--- config.mk ---
export PLATFORM = asap7
export DESIGN_NAME = zigzag_buffer_ctrl
export DESIGN_NICKNAME = d
export VERILOG_FILES = /design/src/rtl/zigzag_buffer_ctrl.sv
export SDC_FILE = /design/constraint.sdc
export NUM_CORES = 1
export LEC_CHECK = 0
export BUFFER_PORTS_ARGS = -buffer_cell BUFx2_ASAP7_75t_R
export CAP_MARGIN = 20
export CORE_MARGIN = 2
export CORE_UTILIZATION = 55
export CORNER = BC
export DETAILED_ROUTE_END_ITERATION = 7
export GPL_TIMING_DRIVEN = 0
export PLACE_DENSITY = 0.87
export SLEW_MARGIN = 20
export SYNTH_ARGS = -nofsm -noshare
export SYNTH_HDL_FRONTEND = slang
export SYNTH_SLANG_ARGS = --single-unit
export TNS_END_PERCENT = 1
--- constraint.sdc ---
# times in ps, capacitances in fF
create_clock -name clock -period 490 [get_ports clock]
set_clock_uncertainty 15 [all_clocks]
set_input_delay 0 -clock clock [delete_from_list [all_inputs] [get_ports clock]]
set_output_delay 0 -clock clock [all_outputs]
set_load 2 [all_outputs]
--- src/rtl/zigzag_buffer_ctrl.sv ---
// -----------------------------------------------------------------------------
// zigzag_buffer_ctrl
//
// Sequencer for the 64x8-bit zigzag data buffer of the JPEG encoder. Accepts an
// 8x8 block as eight 64-bit rows from the quantizer, drives the buffer's
// row-write strobes, fires a one-cycle zigzag enable once the block is loaded,
// waits out the buffer's zigzag latency and then offers the result to the
// entropy coder. Rows of the next block may be loaded while the current
// result waits for downstream.
//
// Ports
//   clock              in   single clock, rising edge
//   reset_n            in   synchronous active-low reset
//   in_valid/in_ready  row handshake from the quantizer
//   in_row_data        in   64-bit row, byte [63:56] is column 0
//   buf_input_enable   out  buffer bulk-load enable, tied low
//   buf_data_enable    out  registered row-write strobe
//   buf_matrix_row     out  registered row index 0..7
//   buf_row_data       out  registered row data
//   buf_zigzag_enable  out  registered one-cycle zigzag trigger
//   out_valid/out_ready  block handshake to the entropy coder
//   blk_count          out  completed-block counter, wraps
//   busy               out  not idle (state != FILL or rows pending)
// -----------------------------------------------------------------------------
module zigzag_buffer_ctrl #(
   parameter int ZZ_LATENCY = 3,
   parameter int CNT_WIDTH  = 16
) (
   input  logic                 clock,
   input  logic                 reset_n,
   input  logic                 in_valid,
   output logic                 in_ready,
   input  logic [63:0]          in_row_data,
   output logic                 buf_input_enable,
   output logic                 buf_data_enable,
   output logic [7:0]           buf_matrix_row,
   output logic [63:0]          buf_row_data,
   output logic                 buf_zigzag_enable,
   output logic                 out_valid,
   input  logic                 out_ready,
   output logic [CNT_WIDTH-1:0] blk_count,
   output logic                 busy
);

   typedef enum logic [2:0] {
      ST_FILL,
      ST_SETTLE,
      ST_ZIG,
      ST_WAIT,
      ST_HOLD
   } state_t;

   // WAIT lasts ZZ_LATENCY cycles: it counts from ZZ_LATENCY-1 down to 0.
   localparam logic [3:0] WAIT_INIT = 4'(ZZ_LATENCY - 1);

   state_t               state_q;
   logic [3:0]           row_cnt_q;
   logic [3:0]           row_cnt_d;
   logic [3:0]           wait_cnt_q;
   logic [CNT_WIDTH-1:0] blk_count_q;
   logic                 buf_data_enable_q;
   logic [7:0]           buf_matrix_row_q;
   logic [63:0]          buf_row_data_q;
   logic                 buf_zigzag_enable_q;
   logic                 in_hs;
   logic                 out_hs;

   // Rows are refused in SETTLE/ZIG/WAIT so the matrix is stable until the
   // zigzag stage has sampled it, and in HOLD once the next block is complete.
   assign in_ready  = ((state_q == ST_FILL) || (state_q == ST_HOLD)) && (row_cnt_q < 4'd8);
   assign out_valid = (state_q == ST_HOLD);
   assign in_hs     = in_valid && in_ready;
   assign out_hs    = out_valid && out_ready;
   assign busy      = (state_q != ST_FILL) || (row_cnt_q != 4'd0);

   assign buf_input_enable  = 1'b0;
   assign buf_data_enable   = buf_data_enable_q;
   assign buf_matrix_row    = buf_matrix_row_q;
   assign buf_row_data      = buf_row_data_q;
   assign buf_zigzag_enable = buf_zigzag_enable_q;
   assign blk_count         = blk_count_q;

   // NOTE: every variable assigned in always_comb gets a value on every path;
   // a path that leaves it unassigned would infer a latch.
   always_comb begin
      row_cnt_d = row_cnt_q;
      if (in_hs) row_cnt_d = row_cnt_q + 4'd1;
   end

   // NOTE: sequential state uses non-blocking assignments only, so every
   // register samples the pre-edge values regardless of statement order.
   always_ff @(posedge clock) begin
      if (!reset_n) begin
         state_q             <= ST_FILL;
         row_cnt_q           <= 4'd0;
         wait_cnt_q          <= 4'd0;
         blk_count_q         <= '0;
         buf_data_enable_q   <= 1'b0;
         buf_matrix_row_q    <= 8'd0;
         buf_row_data_q      <= 64'd0;
         buf_zigzag_enable_q <= 1'b0;
      end else begin
         // Row write lands one cycle after its handshake; index and data hold
         // their last values between strobes.
         buf_data_enable_q <= in_hs;
         if (in_hs) begin
            buf_matrix_row_q <= {4'd0, row_cnt_q};
            buf_row_data_q   <= in_row_data;
         end

         buf_zigzag_enable_q <= (state_q == ST_ZIG);
         row_cnt_q           <= row_cnt_d;

         if (out_hs) blk_count_q <= blk_count_q + CNT_WIDTH'(1);

         case (state_q)
            ST_FILL: begin
               if (row_cnt_d == 4'd8) state_q <= ST_SETTLE;
            end
            // One cycle so the 8th row write reaches the buffer before the
            // zigzag stage samples it.
            ST_SETTLE: begin
               state_q <= ST_ZIG;
            end
            ST_ZIG: begin
               row_cnt_q  <= 4'd0;
               wait_cnt_q <= WAIT_INIT;
               state_q    <= ST_WAIT;
            end
            ST_WAIT: begin
               if (wait_cnt_q == 4'd0) state_q <= ST_HOLD;
               else                    wait_cnt_q <= wait_cnt_q - 4'd1;
            end
            // Leaving HOLD only on an out handshake guarantees no second
            // zigzag pulse can overwrite a result that is still offered.
            ST_HOLD: begin
               if (out_hs) state_q <= (row_cnt_d == 4'd8) ? ST_SETTLE : ST_FILL;
            end
            default: begin
               state_q <= ST_FILL;
            end
         endcase
      end
   end

endmodule

# ---- After elaboration in Yosys (flattened, before gate mapping)
# Index checks and enable logic that the tools add are counted.
dict set report op_classes {
  n_reduce_logical 13
  muxes 8
  order_cmp 1
  bitwise_logic 1
  eq_ne 9
  addsub 3
}
# operator count
set ops {}
lappend ops {{$add A16 B1 Y16 const B} 1}
lappend ops {{$pmux W3 S5} 1}
lappend ops {{$mux W3} 3}
lappend ops {{$mux W4} 2}
lappend ops {{$pmux W4 S2} 1}
lappend ops {{$eq A3 B2 Y1 const B} 2}
lappend ops {{$add A4 B1 Y4 const B} 1}
lappend ops {{$eq A4 B4 Y1 const B} 1}
lappend ops {{$logic_not A4 Y1} 1}
lappend ops {{$lt A4 B4 Y1 const B} 1}
lappend ops {{$ne A2 B1 Y1 const B} 2}
lappend ops {{$ne A2 B2 Y1 const B} 2}
lappend ops {{$reduce_bool A4 Y1} 1}
lappend ops {{$sub A4 B1 Y4 const B} 1}
lappend ops {{$eq A3 B1 Y1 const B} 1}
lappend ops {{$eq A3 B3 Y1 const B} 1}
lappend ops {{$logic_and A1 B1 Y1} 3}
lappend ops {{$logic_not A3 Y1} 1}
lappend ops {{$reduce_and A3 Y1} 1}
lappend ops {{$reduce_bool A3 Y1} 1}
lappend ops {{$logic_or A1 B1 Y1} 2}
lappend ops {{$reduce_and A2 Y1} 1}
lappend ops {{$reduce_bool A2 Y1} 1}
lappend ops {{$reduce_or A2 Y1} 1}
lappend ops {{2 further kinds} 2}
dict set report word_totals {
  out_inout_bits 94
  wordCells 43
  reg_bits 97
}

# ---- Longest topological paths before layout
dict set report logic_depth {
  ltp_word 9
  depth_mapped 6
  ltp_nobuf 4
}

# ---- Worst setup path before layout
# No wires, ideal clock.
dict set report synth_path {
  kind {reg2reg}
  from {register blk_count_q[5], in the netlist blk_count[5]}
  to {register blk_count_q[11], in the netlist blk_count[11]}
  path_slack_ps 283.9
  n_path_buf 1
  stages_incl_launch_ff 6
  setup_time_ps 14.8
  arrival_time_ps 176.3
  synth_period_minus_slack_ps 206.1
  cell_sequence {DFFHQNx1 -> OR4x1 -> OR5x1 -> BUFx6f -> OR5x1 -> OAI21x1}
}
dict set report synth_between {
  elab_chain_len 1
}
# element line_no
set synth_rtl {}
lappend synth_rtl {{start: declaration} 60} ;# logic [CNT_WIDTH-1:0] blk_count_q;
lappend synth_rtl {{start signal: assignment} 114} ;# if (out_hs) blk_count_q <= blk_count_q + CNT_WIDTH'(1);
lappend synth_rtl {{$add A16 B1 Y16} 114}
# No other way between the ends.
# A chain may end at the register's enable or synchronous reset.

# ---- Worst setup path in the final report
dict set report layout_path {
  from {register blk_count_q[5], in the netlist blk_count[5]}
  to {register blk_count_q[10], in the netlist blk_count[10]}
}
# The elaborated chain is that of the path after synthesis.

==> results.py <==
metrics = {
    "sta": {
        "period_share": 0.4548,
        "hold_viol_final": 0,
        "rsz0062_at_grt": "false",
        "setup_ws_ps": 267.1,
        "whs_ps": 1.666,
        "tightest_slew_ps": 41.63,
        "setup_violations": 0,
        "finalCriticalPeriod_ps": 222.9,
        "max_freq_ghz": 4.487,
        "maxSlewViolCount": 0,
        "fin_setup_tns_ps": 0,
        "slew_headroom": 0.8699,
    },
    "clocking": {
        "numCtsBuffers": 9,
        "root_buffer": "BUFx2",
        "clock-sinks": 97,
        "htreeDepth": 3,
        "cts_setup_buffers": 0,
        "cts_tree": "built",
        "cts_max_path_buffers": 2,
        "insertion_delay_ps": 50,
        "cts.clk_slew.worst_paths_ps": 33,
    },
    "finish": {
        "final_common_cell": "BUFx2",
        "finalNonFillerCells": 1030,
        "nets": 1021,
        "final_cell_mix": "BUFx2 (510), INVx1 (98), DFFHQNx1 (97)",
        "syn_to_final_growth_pct": 61.97,
        "drive_gt1_frac": 0.7138,
        "diodes": 0,
    },
    "synth": {
        "syn_area_sq_um": 60.27,
        "synth_cell_types": 29,
        "ys_ff_latch": 97,
        "synthCells": 471,
        "synth-seq-area-share": 0.4693,
        "yosysWarningCount": 1,
        "synth.area.top_cells": "DFFHQNx1 (47%), OA211x2 (13%), OR2x2 (9.9%)",
        "syn_avg_cell_area_sq_um": 0.1280,
        "synth_top_area_share": 0.4693,
        "yosys.area.top_type": "DFFHQNx1",
    },
    "setup_path": {
        "critPathLaunch": "blk_count[5]",
        "arrival_ps": 247,
        "rrSetupSlack_ps": 267,
        "rr_endpoint": "blk_count[10]",
        "crit_end": "blk_count[10]",
        "start_kind": "register",
        "end_kind": "register",
        "critPathMaxFanout": 10,
        "crit_required_ps": 514,
        "critPathKind": "register to register",
        "reg2reg_depth": 5,
        "reg2reg_from": "blk_count[5]",
    },
    "placement": {
        "dpl.hpwl_microns": 1145,
        "dp_slack_ps": 275.4,
        "gp_congestion": 0.5441,
        "dp_cells": 707,
        "io_buffers": 156,
    },
    "global_route": {
        "overflow": 0,
        "grt_usage": 0.1008,
        "grt_max_degree": 14,
        "grt_pass1_wl_microns": 2730,
        "grt_pass1_vias": 5395,
    },
    "power_and_ir_drop": {
        "total_power_w": 0.0006214,
        "powerDensity_nw_per_um2": 6365,
        "leakage_nw": 61.39,
        "ir_drop_mv": 3.355,
    },
    "floorplan": {
        "core_region_area_sq_um": 106.4,
        "die-area_sq_um": 209.3,
        "die_h_microns": 14.47,
        "die_x_microns": 14.47,
        "start_util": 0.5666,
        "ioPinCount": 162,
        "row_count": 38,
    },
    "detailed_routing": {
        "wire_per_inst_microns": 2.495,
        "drc": 0,
        "vias": 7023,
        "drt_wl_total_microns": 2570,
        "wl_m4_microns": 383,
        "drtPass1Iterations": 4,
        "via_per_inst": 6.818,
        "ant_nets": 0,
        "drt_iter0_markers": 173,
        "dr_wl_m3_microns": 1259,
        "drt-m2-wl_microns": 745,
    },
    "outcome": {
        "status": "finished clean",
    },
    "worst_hold_path": {
        "hp-class": "input port to register",
        "hp-start": "in_row_data[9]",
    },
    "flow_run": {
        "cap_violations": 0,
    },
}
## logic make-up after synthesis
kind of cell / after synthesis / synth area share
flops: 97 / 0.4693
buf+inv: 134 / 0.1164
xor+xnor: 5 / 0.01330
simple gates: 138 / 0.2158
other cells: 1 / 0.0007257
compound gates: 96 / 0.1846
## power by group
part           leakage, nW  internal [W]  switching (W)  total [W]
clock network        0.571     0.0000334      0.0000992   0.000133
registers             15.7      0.000312     0.00000673   0.000318
logic                 45.1     0.0000996      0.0000708   0.000170
total                 61.4      0.000445       0.000177   0.000621
## sequential cells by signal, indices dropped and copies added (netlist names)
name	count
buf_row_data	64
buf_data_enable	1
buf_zigzag_enable	1
row_cnt_q	4
state_q	3
wait_cnt_q	4
blk_count	16
buf_matrix_row	4
## worst max-delay path, stage by stage, from the launching register on
cell and delay [ps]:
DFFHQNx1 55, OR4x1 30, OR5x1 42, BUFx6f 22
OR5x1 37, OAI21x1 8
## through the flow
step	util	cell area [sq um]
finish	0.9178	97.63
floorplan	-	60.45
global placement	0.6960	74.04
detailed placement	0.6960	74.04
CTS	0.8054	85.67
global route	0.9178	97.63
## Yosys cell counts, drive strengths merged
cell / n
INV: 98
DFFHQN: 97
OA211: 69
OR2: 68
BUF: 36
AND3: 14
NAND2: 11
AND2: 10
OA21: 10
OAI21: 10
OR3: 9
OR5: 7
NOR3: 6
OR4: 5
AND4: 4
AO21: 4
XNOR2: 4
NOR2: 3
AOI211: 1
NAND3: 1
OA31: 1
OAI22: 1
TIELO: 1
XOR2: 1
## what timing repair did
action,4_1_cts,5_1_grt
hold endpoints to repair,91,91
hold buffers,147,164
gates resized for setup,0,0
## final cells by class
| cell class | instances | area [sq um] |
|---|---|---|
| tie | 5 | 0.2187 |
| timing repair buffer | 467 | 34.04 |
| clock buffer | 11 | 0.8456 |
| multi-input combinational | 239 | 24.93 |
| tap | 76 | 2.216 |
| buffer | 36 | 2.726 |
| clock inverter | 1 | 0.07290 |
| inverter | 98 | 4.287 |
| fill | 254 | 8.748 |
| sequential | 97 | 28.29 |
## metal layers
metal / global-route usage / vias to the layer above
M1: - / 2473
M2: 0.1969 / 3545
M4: 0.03773 / 166
M5: 0.04300 / 2
M3: 0.2127 / 837
M6: 0 / 0
M7: 0 / -
## worst min path at each step
stage / endpoint / slack, ps / depth (start not counted)
after global routing: buf_row_data[9] / -0.7 / 6
after floorplan: buf_row_data[0] / -4 / 1
after detailed placement: buf_row_data[39] / 8 / 2
after global placement: buf_row_data[17] / 7 / 2
final: buf_row_data[9] / 2 / 6
after CTS: buf_row_data[34] / -47 / 2
Power figures use the tool's default switching activity.
